### config.mk
export PLATFORM = asap7
export DESIGN_NAME = csr_bram_loader_flat
export DESIGN_NICKNAME = d
export VERILOG_FILES = /design/src/rtl/csr_bram_loader_pkg.sv /design/src/rtl/csr_bram_loader_if.sv /design/src/rtl/csr_bram_loader_hdr_check.sv /design/src/rtl/csr_bram_loader.sv /design/src/flat_wrapper.sv
export SDC_FILE = /design/constraint.sdc
export NUM_CORES = 1
export LEC_CHECK = 0
export ABC_AREA = 1
export BUFFER_PORTS_ARGS = -buffer_cell BUFx2_ASAP7_75t_R
export CORE_ASPECT_RATIO = 1.25
export CORE_MARGIN = 2
export CORE_UTILIZATION = 52
export CORNER = WC
export DETAILED_ROUTE_END_ITERATION = 7
export GPL_ROUTABILITY_DRIVEN = 0
export GPL_TIMING_DRIVEN = 0
export PLACE_DENSITY_LB_ADDON = 0.1
export SLEW_MARGIN = 0
export SYNTH_ARGS = -nofsm -noshare
export SYNTH_HDL_FRONTEND = slang
export SYNTH_SLANG_ARGS = --single-unit
export TNS_END_PERCENT = 100
### constraint.sdc
# times in ps, capacitances in fF
create_clock -name clk -period 430 [get_ports clk]
set_clock_uncertainty 5 [all_clocks]
set_input_delay 86 -clock clk [delete_from_list [all_inputs] [get_ports clk]]
set_output_delay 86 -clock clk [all_outputs]
set_load 5 [all_outputs]
### src/rtl/csr_bram_loader_pkg.sv
// Shared definitions for the CSR automaton table loader and its readers.
// Holds the BRAM geometry, the header tag value and field positions, and the
// loader state encoding.
package csr_bram_loader_pkg;

   localparam int         CSR_ADDR_W  = 20;
   localparam int         CSR_DATA_W  = 32;
   localparam logic [7:0] CSR_MAGIC   = 8'hC5;

   // Header word layout: tag in [31:24], word count in [ADDR_W-1:0]
   localparam int         HDR_TAG_MSB = 31;
   localparam int         HDR_TAG_LSB = 24;

   typedef logic [2:0] state_t;

   localparam state_t ST_IDLE = 3'd0;
   localparam state_t ST_HDR  = 3'd1;
   localparam state_t ST_LOAD = 3'd2;
   localparam state_t ST_DONE = 3'd3;
   localparam state_t ST_ERR  = 3'd4;

endpackage

### src/rtl/csr_bram_loader_if.sv
// Stream-in / BRAM-write-out bundle for csr_bram_loader.
//  s_data, s_valid : word stream from the source
//  s_ready         : loader accepts the word this cycle
//  wr_addr, wr_data, wr_en : BRAM write port
// slave  = loader side, master = stream source / BRAM side.
interface csr_bram_loader_if
   import csr_bram_loader_pkg::*;
#(
   parameter int ADDR_W = CSR_ADDR_W,
   parameter int DATA_W = CSR_DATA_W
);
   logic [DATA_W-1:0] s_data;
   logic              s_valid;
   logic              s_ready;
   logic [ADDR_W-1:0] wr_addr;
   logic [DATA_W-1:0] wr_data;
   logic              wr_en;

   modport slave (
      input  s_data, s_valid,
      output s_ready, wr_addr, wr_data, wr_en
   );

   modport master (
      output s_data, s_valid,
      input  s_ready, wr_addr, wr_data, wr_en
   );
endinterface

### src/rtl/csr_bram_loader_hdr_check.sv
// Combinational header decode for the table loader.
//  hdr     in   DATA_W  candidate header word
//  ok      out  1       tag matches and the table fits above BASE_ADDR
//  n_words out  ADDR_W  word count field
module csr_bram_loader_hdr_check
   import csr_bram_loader_pkg::*;
#(
   parameter int               ADDR_W    = CSR_ADDR_W,
   parameter int               DATA_W    = CSR_DATA_W,
   parameter logic [ADDR_W-1:0] BASE_ADDR = '0,
   parameter logic [7:0]        MAGIC     = CSR_MAGIC
) (
   input  logic [DATA_W-1:0] hdr,
   output logic              ok,
   output logic [ADDR_W-1:0] n_words
);
   localparam logic [ADDR_W:0] ADDR_SPAN = {1'b1, {ADDR_W{1'b0}}};

   logic [ADDR_W:0] end_addr;
   logic            tag_ok;
   logic            range_ok;
   logic            unused_hdr_bits;

   // Bits between the count field and the tag carry no meaning
   assign unused_hdr_bits = ^hdr[HDR_TAG_LSB-1:ADDR_W];

   always_comb begin
      n_words  = hdr[ADDR_W-1:0];
      // One extra bit so BASE_ADDR + N can reach exactly 2**ADDR_W without wrapping
      end_addr = {1'b0, BASE_ADDR} + {1'b0, n_words};
      tag_ok   = (hdr[HDR_TAG_MSB:HDR_TAG_LSB] == MAGIC);
      range_ok = (end_addr <= ADDR_SPAN);
      ok       = tag_ok && range_ok;
   end
endmodule

### src/rtl/csr_bram_loader.sv
// Writer side of the CSR automaton table memory. Parses one header word from
// the stream, then writes N table words to the BRAM at consecutive addresses
// starting at BASE_ADDR. load_done gates traversal start.
//  clk        in   1         rising-edge clock
//  reset      in   1         asynchronous, active-low
//  start      in   1         one-cycle pulse; arms the loader from IDLE, DONE or ERR
//  bus        slave          stream in + BRAM write port (csr_bram_loader_if)
//  load_busy  out  1         header or table load in progress
//  load_done  out  1         table valid; held until next start or reset
//  load_error out  1         bad tag or range overflow; held until next start or reset
//  words_wr   out  ADDR_W+1  words written during the current load
//
// state | meaning
// IDLE  | after reset, waiting for start
// HDR   | waiting to accept the header word
// LOAD  | accepting table words, one BRAM write per accept
// DONE  | table complete (also the cycle of the final write)
// ERR   | header rejected, no writes
module csr_bram_loader
   import csr_bram_loader_pkg::*;
#(
   parameter int               ADDR_W    = CSR_ADDR_W,
   parameter int               DATA_W    = CSR_DATA_W,
   parameter logic [ADDR_W-1:0] BASE_ADDR = '0,
   parameter logic [7:0]        MAGIC     = CSR_MAGIC
) (
   input  logic               clk,
   input  logic               reset,
   input  logic               start,
   csr_bram_loader_if.slave   bus,
   output logic               load_busy,
   output logic               load_done,
   output logic               load_error,
   output logic [ADDR_W:0]    words_wr
);
   state_t            state;
   logic [ADDR_W-1:0] remaining;
   logic              accept;
   logic              hdr_ok;
   logic [ADDR_W-1:0] hdr_n;
   logic              wr_en_q;
   logic [ADDR_W-1:0] wr_addr_q;
   logic [DATA_W-1:0] wr_data_q;

   csr_bram_loader_hdr_check #(
      .ADDR_W    (ADDR_W),
      .DATA_W    (DATA_W),
      .BASE_ADDR (BASE_ADDR),
      .MAGIC     (MAGIC)
   ) u_hdr_check (
      .hdr     (bus.s_data),
      .ok      (hdr_ok),
      .n_words (hdr_n)
   );

   assign load_busy   = (state == ST_HDR) || (state == ST_LOAD);
   assign bus.s_ready = load_busy;
   assign accept      = bus.s_valid && load_busy;
   assign bus.wr_en   = wr_en_q;
   assign bus.wr_addr = wr_addr_q;
   assign bus.wr_data = wr_data_q;

   always_ff @(posedge clk or negedge reset) begin
      if (!reset) begin
         state      <= ST_IDLE;
         remaining  <= '0;
         wr_en_q    <= 1'b0;
         wr_addr_q  <= '0;
         wr_data_q  <= '0;
         words_wr   <= '0;
         load_done  <= 1'b0;
         load_error <= 1'b0;
      end else begin
         wr_en_q <= 1'b0;
         case (state)
            ST_IDLE, ST_DONE, ST_ERR: begin
               // DONE is entered with the final write; done shows one cycle later
               if (state == ST_DONE) begin
                  load_done <= 1'b1;
               end
               if (start) begin
                  state      <= ST_HDR;
                  load_done  <= 1'b0;
                  load_error <= 1'b0;
                  words_wr   <= '0;
               end
            end
            ST_HDR: begin
               if (accept) begin
                  if (!hdr_ok) begin
                     state      <= ST_ERR;
                     load_error <= 1'b1;
                  end else if (hdr_n == '0) begin
                     state <= ST_DONE;
                  end else begin
                     remaining <= hdr_n;
                     state     <= ST_LOAD;
                  end
               end
            end
            ST_LOAD: begin
               if (accept) begin
                  wr_en_q   <= 1'b1;
                  wr_data_q <= bus.s_data;
                  wr_addr_q <= BASE_ADDR + words_wr[ADDR_W-1:0];
                  words_wr  <= words_wr + (ADDR_W+1)'(1);
                  remaining <= remaining - ADDR_W'(1);
                  if (remaining == ADDR_W'(1)) begin
                     state <= ST_DONE;
                  end
               end
            end
            default: state <= ST_IDLE;
         endcase
      end
   end
endmodule

### src/flat_wrapper.sv
// flat-port wrapper written by rule: the top's interface ports become plain ports
module csr_bram_loader_flat import csr_bram_loader_pkg::*;
#(
   parameter int               ADDR_W    = CSR_ADDR_W,
   parameter int               DATA_W    = CSR_DATA_W,
   parameter logic [ADDR_W-1:0] BASE_ADDR = '0,
   parameter logic [7:0]        MAGIC     = CSR_MAGIC
)
  (clk, reset, start, load_busy, load_done, load_error, words_wr, bus_s_data, bus_s_valid, bus_s_ready, bus_wr_addr, bus_wr_data, bus_wr_en);
  csr_bram_loader_if #(.ADDR_W(ADDR_W), .DATA_W(DATA_W)) bus_i ();
  input  logic clk;
  input  logic reset;
  input  logic start;
  output logic load_busy;
  output logic load_done;
  output logic load_error;
  output logic [ADDR_W:0] words_wr;
  input wire logic [$bits(bus_i.s_data)-1:0] bus_s_data;
  input wire logic [$bits(bus_i.s_valid)-1:0] bus_s_valid;
  output wire logic [$bits(bus_i.s_ready)-1:0] bus_s_ready;
  output wire logic [$bits(bus_i.wr_addr)-1:0] bus_wr_addr;
  output wire logic [$bits(bus_i.wr_data)-1:0] bus_wr_data;
  output wire logic [$bits(bus_i.wr_en)-1:0] bus_wr_en;
  assign bus_i.s_data = bus_s_data;
  assign bus_i.s_valid = bus_s_valid;
  assign bus_s_ready = bus_i.s_ready;
  assign bus_wr_addr = bus_i.wr_addr;
  assign bus_wr_data = bus_i.wr_data;
  assign bus_wr_en = bus_i.wr_en;
  csr_bram_loader #(.ADDR_W(ADDR_W), .DATA_W(DATA_W), .BASE_ADDR(BASE_ADDR), .MAGIC(MAGIC)) u_core (.clk(clk), .reset(reset), .start(start), .bus(bus_i), .load_busy(load_busy), .load_done(load_done), .load_error(load_error), .words_wr(words_wr));
endmodule
==> impl_metrics.toml, run 1 <==
[clock_network]
clockBufferDepth = 2
clock_latency_ps = 100
clkSlewWorstSetupHoldPaths_ps = 44
cts_made_buffers = 9
cts_tree = "built"
clock_sinks = 99
htreeDepth = 3
clockRootBuffer = "BUFx4"

[detailed_routing]
route.detailed.drc = 0
avgRoutedWirePerCell_um = 1.92
drt-initial-drc-count = 156
vias = 6688
totalWireLength_um = 2090
viasPerCell = 6.13
ant_nets = 0
drt_pass1_iterations = 4

[place]
place.port_buffers = 113
dpl_cell_area_um2 = 108
dp_hpwl_um = 1610

[pwr]
p_leak_nw = 1210
power_density_nw_per_um2 = 11200
p_sw_share_pct = 47.1
vdd_ir_drop_max_mv = 3.14
intPower_mw = 0.699
combPwrFrac_pct = 62.3
p_clk_share_pct = 10.0
seq_power_share_pct = 27.7
totalPowerFinal_mw = 1.32
p_sw_mw = 0.623

[critical_path]
critical_path_class = "reg -> reg"
critPathArrivalTime_ps = 542
cpLargestDelayFamily = "buffers and inverters"
crit_chain = "BUFx3, BUFx3, BUFx3, NAND2x2, OAI21x1, OAI21x1, NOR2x2, BUFx6f, NAND2x2, OA21x2, NOR2x1"
path_buf_inv = 4
critPathMaxFanout = 5
critPathSlowestCell = "DFFASRHQNx1"
end_kind = "flip-flop"
worstSetupStartpointType = "flip-flop"
slowest_delay_ps = 102
required_ps = 498
cp_common_cell = "BUFx3"

[floorplan]
core_um2 = 172
dieArea_um2 = 298
die_w_um = 15.8
die_h_um = 18.8
start_util_pct = 53.0
rows = 54
io-pin-count = 114

[global_route]
grt_max_degree = 40
grt_util_all_layers_pct = 8.44
grt_pass1_wl_um = 3210
grt_pass1_vias = 6494
overflow = 0

[finish]
antenna_cells = 0
postLayoutCellArea_um2 = 118
layout-drive-gt1-share_pct = 32.7
nets = 1014
area_delta_synth_final_pct = 29.8
final_core_util_pct = 68.8
nFillCells = 901

[sta]
post-route-min-period_ps = 474
finalMaxSlewViolations = 0
finalHoldViolCount = 0
setup_ws_ps = -44.1
post-route-period-util_pct = 110
setup_violations = 34
worst_pin_slew_ps = 139
slew-limit-headroom_pct = 56.6
fin_tns_setup_ps = -1043
clock.fmax_ghz = 2.11
rsz0062_at_grt = "yes"

[synthesis]
synth_top_cell_by_area = "DFFASRHQNx1"
synth_top_area_share_pct = 41.2
synthCells = 700
syn-cell-area_um2 = 91.1
yosys_warnings = 1
synth_cell_types = 28
seq_area_frac_synth_pct = 41.2
ys_ff_latch = 99
synth.area.top_cells = "DFFASRHQNx1, NOR2x1, NAND2x1"
avgSynthCellArea_um2 = 0.130

[status]
status = "finished with violations"
violations = "negative setup slack"

[run]
max_cap_violations = 0

[worst_hold_path]
hold_class = "in -> reg"
[metrics by stage]
stage                     hold WS [ps]  std cells  setup slack [ps]
after CTS                         2.99       1074             -39.8
final                             9.23       1091             -44.1
after global placement            90.7       1019             -89.8
after detailed placement          90.8       1021             -96.8
after global routing              1.03       1091             -56.5
after floorplan                   52.8        798             -49.3
[final timing paths]
path                                         from  slack [ps]  cells past startpoint                endpoint
worst max-delay path              u_core.state[0]         -44                     11     u_core.words_wr[18]
worst min-delay path               bus_s_data[21]           9                      2  u_core.bus.wr_data[21]
worst max register to register    u_core.state[0]         -44                     11     u_core.words_wr[18]
worst min register to register  u_core.load_error          92                      3       u_core.load_error
max in group asynchronous                   reset         283                      3  u_core.bus.wr_data[15]
min in group asynchronous                   reset          19                      2  u_core.bus.wr_addr[15]
[power groups by stage]
| stage | clock network [mW] | registers (mW) | logic (mW) |
|---|---|---|---|
| 3_3_place_gp | 0 | 0.374 | 0.676 |
| 6_report | 0.133 | 0.366 | 0.824 |
| 5_1_grt | 0.140 | 0.372 | 0.857 |
| 2_1_floorplan | 0 | 0.367 | 0.551 |
| 3_5_place_dp | 0 | 0.376 | 0.685 |
| 4_1_cts | 0.134 | 0.366 | 0.802 |
[cell usage in the layout, fill, tap and decap left out, types with 6 or more instances in the layout]
cell and count:
NOR2x1 124, AO21x1 67, OA21x2 8, INVx2 6, DFFASRHQNx1 99, NAND3x1 8, INVx1 103, BUFx3 21
AND3x1 7, NOR2x2 9, NAND2x2 38, NOR3x1 6, TIEHIx1 99, OAI21x1 44, BUFx2 151, XOR2x2 12
NAND3x2 6, AND2x2 21, BUFx4 10, BUFx6f 13, AOI21x1 35, NAND2x1 64
[flip-flops by register name, summed over array words and instances (netlist names)]
register,flops
u_core.state,3
u_core.remaining,20
u_core.load_done,1
u_core.load_error,1
u_core.bus.wr_en,1
u_core.words_wr,21
u_core.bus.wr_addr,20
u_core.bus.wr_data,32
[timing repair]
item	4_1_cts	5_1_grt
endpoints found under the setup margin	97	86
pin swaps	17	10
endpoints found under the hold margin	14	3
gates cloned	2	1
hold buffers	1	3
setup buffers	34	17
resized for setup	76	20
[Yosys cell counts, drive strengths merged]
cell	count
OA21	8
OR2	5
NAND2	102
TIEHI	1
AOI21	35
NOR3	6
AND2	22
INV	113
OR3	2
AND3	7
BUF	25
OA22	1
XOR2	12
AO21	67
OAI21	44
AO22	1
NAND3	14
NOR2	133
DFFASRHQN	99
AND4	3
[routing by layer]
layer / routed length (um) / up-vias / GRT usage, %
M3: 1160 / 338 / 20.0
M7: 0 / - / 0
M1: - / 2608 / -
M4: 138 / 104 / 1.77
M2: 676 / 3632 / 15.9
M6: 0 / 2 / 0
M5: 120 / 4 / 2.96
[worst reg2reg max path, stage by stage (launching register included)]
cell and delay, ps:
DFFASRHQNx1 102, BUFx3 41, BUFx3 29, BUFx3 27
NAND2x2 15, OAI21x1 20, OAI21x1 31, NOR2x2 48
BUFx6f 48, NAND2x2 23, OA21x2 42, NOR2x1 17
[cell type report]
| class | instances | area, um^2 | area share [%] |
|---|---|---|---|
| inverters | 113 | 5.21 | 4.41 |
| clock inverters | 3 | 0.510 | 0.432 |
| plain buffers | 24 | 2.99 | 2.53 |
| well taps | 108 | 3.15 | 2.67 |
| tie cells | 99 | 4.33 | 3.66 |
| repair buffers | 170 | 13.9 | 11.8 |
| clock buffers | 13 | 1.60 | 1.36 |
| multi-input cells | 462 | 48.9 | 41.4 |
| flip-flops and latches | 99 | 37.5 | 31.8 |
[kinds of logic (layout without fill, tap and decap cells)]
| logic type | after synthesis | in the layout | synth area share [%] |
|---|---|---|---|
| other | 1 | 99 | 0.0480 |
| and+or+nand+nor | 294 | 294 | 30.9 |
| buffers and inverters | 138 | 323 | 7.94 |
| DFF | 99 | 99 | 41.2 |
| AOI/OAI and AO/OA | 156 | 156 | 17.8 |
| xor gates and xnor gates | 12 | 12 | 2.11 |
No activity file was read; power rests on OpenSTA's default activity.
==> run 2: changes to the inputs <==
--- a/config.mk
+++ b/config.mk
@@ -15,6 +15,7 @@
 export GPL_ROUTABILITY_DRIVEN = 0
 export GPL_TIMING_DRIVEN = 0
 export PLACE_DENSITY_LB_ADDON = 0.1
+export RECOVER_POWER = 25
 export SLEW_MARGIN = 0
 export SYNTH_ARGS = -nofsm -noshare
 export SYNTH_HDL_FRONTEND = slang
==> run 2 against run 1 <==
Compared with the run above:
- the flow still finishes with violations (negative setup slack)
- sequential power hardly changed
- via count hardly changed
- worst setup slack improved by 0.94 ps
- critical path depth is the same
- combinational power about the same
- maximum frequency rose by 0.20%
- critical endpoint unchanged
- largest cell class unchanged
- largest power group unchanged
==> impl_metrics.toml, run 2 (same netlist as run 1, synthesis figures left out) <==
[floorplan]
rows = 54
die_w_um = 15.8
start_util_pct = 53.0
io-pin-count = 114
die_h_um = 18.8
dieArea_um2 = 298
core_um2 = 172

[worst_hold_path]
min_to = "u_core.bus.wr_data[21]"
hold_start = "bus_s_data[21]"
hold_class = "in -> reg"
hold_depth = 2

[finish]
nets = 1014
antenna_cells = 0
nFillCells = 902
postLayoutCellArea_um2 = 118
area_delta_synth_final_pct = 29.2
final_cell_mix = "BUFx2, NOR2x1, INVx1"
final_cells = 1091
largest_reg_flops = 32
layout-drive-gt1-share_pct = 32.7
final_common_cell = "BUFx2"

[clock_network]
clock_sinks = 99
clockBufferDepth = 2
htreeDepth = 3
cts_tree = "built"
clkSlewWorstSetupHoldPaths_ps = 44
cts_made_buffers = 9
clock_latency_ps = 100
clockRootBuffer = "BUFx4"

[place]
placed_cells = 1021
dp_hpwl_um = 1610
place.port_buffers = 113
dpl_cell_area_um2 = 108

[pwr]
p_leak_nw = 1200
power_density_nw_per_um2 = 11200
vdd_ir_drop_max_mv = 3.14
totalPowerFinal_mw = 1.32

[run]
max_cap_violations = 0

[global_route]
grt_max_degree = 40
grt_pass1_wl_um = 3210
overflow = 0
grt_util_all_layers_pct = 8.44
grt_pass1_vias = 6494

[status]
status = "finished with violations"
violations = "negative setup slack"

[detailed_routing]
drt-initial-drc-count = 160
ant_nets = 0
vias = 6685
avgRoutedWirePerCell_um = 1.92
route.detailed.drc = 0
viasPerCell = 6.13
totalWireLength_um = 2090
drt-m2-wl_um = 673
drt_pass1_iterations = 4
m4WireLength_um = 142
wl_m3_um = 1150

[sta]
finalMaxSlewViolations = 0
hold_slack_ps = 9.14
setup_ws_ps = -43.1
worst_pin_slew_ps = 259
post-route-min-period_ps = 473
rsz0062_at_grt = "yes"
clock.fmax_ghz = 2.11
slew-limit-headroom_pct = 19.1
finalHoldViolCount = 0
setup_violations = 35
post-route-period-util_pct = 110

[critical_path]
critical_path_class = "reg -> reg"
r2r_cells = 11
critPathArrivalTime_ps = 542
worstSetupStartpointType = "flip-flop"
critPathMaxFanout = 5
required_ps = 499
end_kind = "flip-flop"
r2r_slack_ps = -43
timing.rr.end = "u_core.words_wr[18]"
r2r-start = "u_core.state[0]"
-- run 2: changes by cell type in the layout (fill, tap and decap cells not counted) --
cell     before  now
BUFx16f       2    0
BUFx2       151  154
BUFx4        10    9
-- run 2: stage by stage --
step,setup slack (ps),utilization [%],TNS [ps]
2_1_floorplan,-49.3,-,-564
3_3_place_gp,-89.8,62.4,-3572
3_5_place_dp,-96.8,62.8,-4029
4_1_cts,-39.8,67.6,-840
5_1_grt,-56.5,68.5,-1529
6_report,-43.1,68.5,-1050
-- run 2: worst max path at each step --
stage | startpoint | endpoint | slack (ps) | cells after the start
after floorplan | u_core.state[0] | u_core.remaining[2] | -49 | 10
final | u_core.state[0] | u_core.words_wr[18] | -43 | 11
after global placement | u_core.state[0] | u_core.remaining[7] | -90 | 10
after CTS | u_core.state[2] | load_busy | -40 | 7
after global routing | u_core.state[2] | load_busy | -56 | 7
after detailed placement | u_core.state[0] | u_core.remaining[6] | -97 | 10
-- run 2: cell type report --
| cell class | instances | area, um^2 | area share, % |
|---|---|---|---|
| multi-input combinational | 462 | 48.9 | 41.6 |
| sequential | 99 | 37.5 | 31.9 |
| timing repair buffer | 170 | 13.4 | 11.4 |
| inverter | 113 | 5.21 | 4.42 |
| tie | 99 | 4.33 | 3.68 |
| tap | 108 | 3.15 | 2.68 |
| buffer | 24 | 2.99 | 2.54 |
| clock buffer | 13 | 1.60 | 1.36 |
| clock inverter | 3 | 0.510 | 0.434 |
-- run 2: power by group --
part / total [mW] / switching (mW) / internal, mW
clock network: 0.133 / 0.0750 / 0.0579
registers: 0.366 / 0.0651 / 0.301
logic: 0.822 / 0.483 / 0.339
total: 1.32 / 0.623 / 0.698
-- run 2: critical path, cell delays in order (launching register included) --
cell	delay (ps)
DFFASRHQNx1	102
BUFx3	41
BUFx3	29
BUFx3	27
NAND2x2	15
OAI21x1	20
OAI21x1	31
NOR2x2	48
BUFx6f	47
NAND2x2	21
OA21x2	42
NOR2x1	17
-- run 2: metal layers --
layer	up-vias	global-route usage [%]	part of all wire [%]
M7	-	0	0
M4	104	1.77	6.8
M1	2608	-	-
M2	3624	15.9	32
M3	343	20.0	55
M6	2	0	0
M5	4	2.96	5.8
-- run 2: what timing repair did --
item / CTS / global route
cloned: 2 / 1
pin swaps: 17 / 10
setup buffers: 34 / 17
hold buffers: 1 / 3
resized for setup: 76 / 20
endpoints found under the hold margin: 14 / 3
endpoints found under the setup margin: 97 / 86
==> run 3: changes to the inputs <==
--- a/config.mk
+++ b/config.mk
@@ -9,7 +9,7 @@
 export BUFFER_PORTS_ARGS = -buffer_cell BUFx2_ASAP7_75t_R
 export CORE_ASPECT_RATIO = 1.25
 export CORE_MARGIN = 2
-export CORE_UTILIZATION = 52
+export CORE_UTILIZATION = 62
 export CORNER = WC
 export DETAILED_ROUTE_END_ITERATION = 7
 export GPL_ROUTABILITY_DRIVEN = 0
==> constraint.sdc (replaced) <==
# times in ps, capacitances in fF
create_clock -name clk -period 600 [get_ports clk]
set_clock_uncertainty 5 [all_clocks]
set_input_delay 120 -clock clk [delete_from_list [all_inputs] [get_ports clk]]
set_output_delay 120 -clock clk [all_outputs]
set_load 5 [all_outputs]
==> run 3 against run 2 <==
Compared with the run above:
- the flow now finishes without violations
- global-route usage increased by 0.61 points
- clock power decreased by 37%
- via count fell by 2.8%
==> impl_metrics.toml, run 3 (same netlist as run 1, synthesis figures left out) <==
[sta]
clock.fmax_ghz = 1.74
setup_violations = 0
post-route-min-period_ps = 576
post-route-period-util_pct = 96.0
setup_ws_ps = 23.8
finalHoldViolCount = 0
worst_pin_slew_ps = 273
rsz0062_at_grt = "no"
finalMaxSlewViolations = 0
slew-limit-headroom_pct = 14.6
fin_tns_setup_ps = 0

[place]
dp_hpwl_um = 1600
place.port_buffers = 113
dpl_cell_area_um2 = 107
place_ws_ps = 77.5

[critical_path]
critical_path_class = "reg -> out"
r2r_cells = 9
r2r_slack_ps = 76
required_ps = 475
critPathMaxFanout = 16
worstSetupStartpointType = "flip-flop"
critPathArrivalTime_ps = 451
end_kind = "output pin"
timing.rr.end = "u_core.remaining[7]"
r2r-start = "u_core.state[1]"

[clock_network]
clockBufferDepth = 2
clockRootBuffer = "BUFx4"
clock_latency_ps = 99
htreeDepth = 3
clock_sinks = 99
clkSlewWorstSetupHoldPaths_ps = 46
cts_made_buffers = 9
cts_tree = "built"
hold_buffers = 0

[global_route]
use_m3_pct = 21.8
grt_util_all_layers_pct = 9.05
grt_pass1_wl_um = 3090
use_m4_pct = 1.92
grtUsagem2_pct = 16.6
grt_max_degree = 41
busiest_layer = "M3"
overflow = 0
grt_pass1_vias = 6295

[status]
status = "finished, final reports clean"

[floorplan]
rows = 49
io-pin-count = 114
core_um2 = 142
dieArea_um2 = 260
die_w_um = 14.8
die_h_um = 17.5
start_util_pct = 64.0

[finish]
nets = 963
largest_reg_flops = 32
final_cell_mix = "BUFx2, NOR2x1, INVx1"
final_common_cell = "BUFx2"
antenna_cells = 0
postLayoutCellArea_um2 = 109
area_delta_synth_final_pct = 19.2
layout-drive-gt1-share_pct = 24.6

[worst_hold_path]
min_to = "u_core.bus.wr_data[23]"
hold_start = "bus_s_data[23]"
hold_depth = 2
hold_class = "in -> reg"

[detailed_routing]
drt-initial-drc-count = 151
vias = 6500
avgRoutedWirePerCell_um = 1.91
viasPerCell = 6.31
drt_pass1_iterations = 3
route.detailed.drc = 0
ant_nets = 0
totalWireLength_um = 1970

[pwr]
p_leak_nw = 1020
power_density_nw_per_um2 = 7730
vdd_ir_drop_max_mv = 3.26

[run]
max_cap_violations = 0
run 3: changes by cell type in the layout (fill, tap and decap cells not counted), moves of 5 or more:
cell | before | now
INVx1 | 103 | 108
BUFx3 | 21 | 6
NOR2x1 | 124 | 130
NAND2x1 | 64 | 89
NOR2x2 | 9 | 3
BUFx6f | 13 | 1
NAND3x1 | 8 | 13
NAND2x2 | 38 | 13
BUFx2 | 154 | 135
NAND3x2 | 6 | 1
run 3: timing repair:
item / CTS / global route
setup buffers: 1 / 3
endpoints found under the setup margin: 2 / 1
resized for setup: 1 / 0
run 3: layout make-up:
cell class                      count  area [um^2]
Fill cell                         768         33.6
Inverter                          113         5.04
Buffer                             24         2.11
Clock buffer                       11         1.17
Tap cell                           98         2.86
Tie cell                           99         4.33
Clock inverter                      5        0.452
Sequential cell                    99         37.5
Multi-Input combinational cell    462         46.4
Timing Repair Buffer              119         8.70
run 3: metrics by stage:
stage,hold WS (ps),std cells,utilization (%),total power [mW]
final,39.3,1030,76.4,0.840
after global placement,90.4,1009,74.9,0.747
after detailed placement,89.7,1011,75.3,0.757
after floorplan,86.8,798,-,0.655
after CTS,29.3,1027,76.6,0.840
after global routing,31.7,1030,76.4,0.869
run 3: critical path, cell delays in order (launching register included):
cell and delay, ps:
DFFASRHQNx1 100, BUFx6f 40, INVx2 28, NAND3x2 55, NAND2x1 48, BUFx2 37
BUFx2 40
run 3: worst max path at each step:
stage                          from                   to  slack (ps)  cells after the start
floorplan           u_core.state[1]            load_busy         101                      6
global placement    u_core.state[2]            load_busy          78                      5
detailed placement  u_core.state[0]  u_core.remaining[4]          77                     10
CTS                 u_core.state[0]            load_busy           6                      7
global route        u_core.state[1]            load_busy           4                      6
finish              u_core.state[1]            load_busy          24                      6
run 3: power breakdown:
| part | switching, mW | internal (mW) | total [mW] |
|---|---|---|---|
| sequential | 0.0476 | 0.216 | 0.264 |
| clock | 0.0534 | 0.0306 | 0.0840 |
| combinational | 0.310 | 0.182 | 0.492 |
run 3: routing by layer:
metal / routed length, um / vias up / part of all wire (%)
M7: 0 / - / 0
M3: 1120 / 363 / 57
M5: 105 / 2 / 5.3
M1: - / 2511 / -
M6: 0 / 0 / 0
M4: 155 / 100 / 7.9
M2: 591 / 3524 / 30
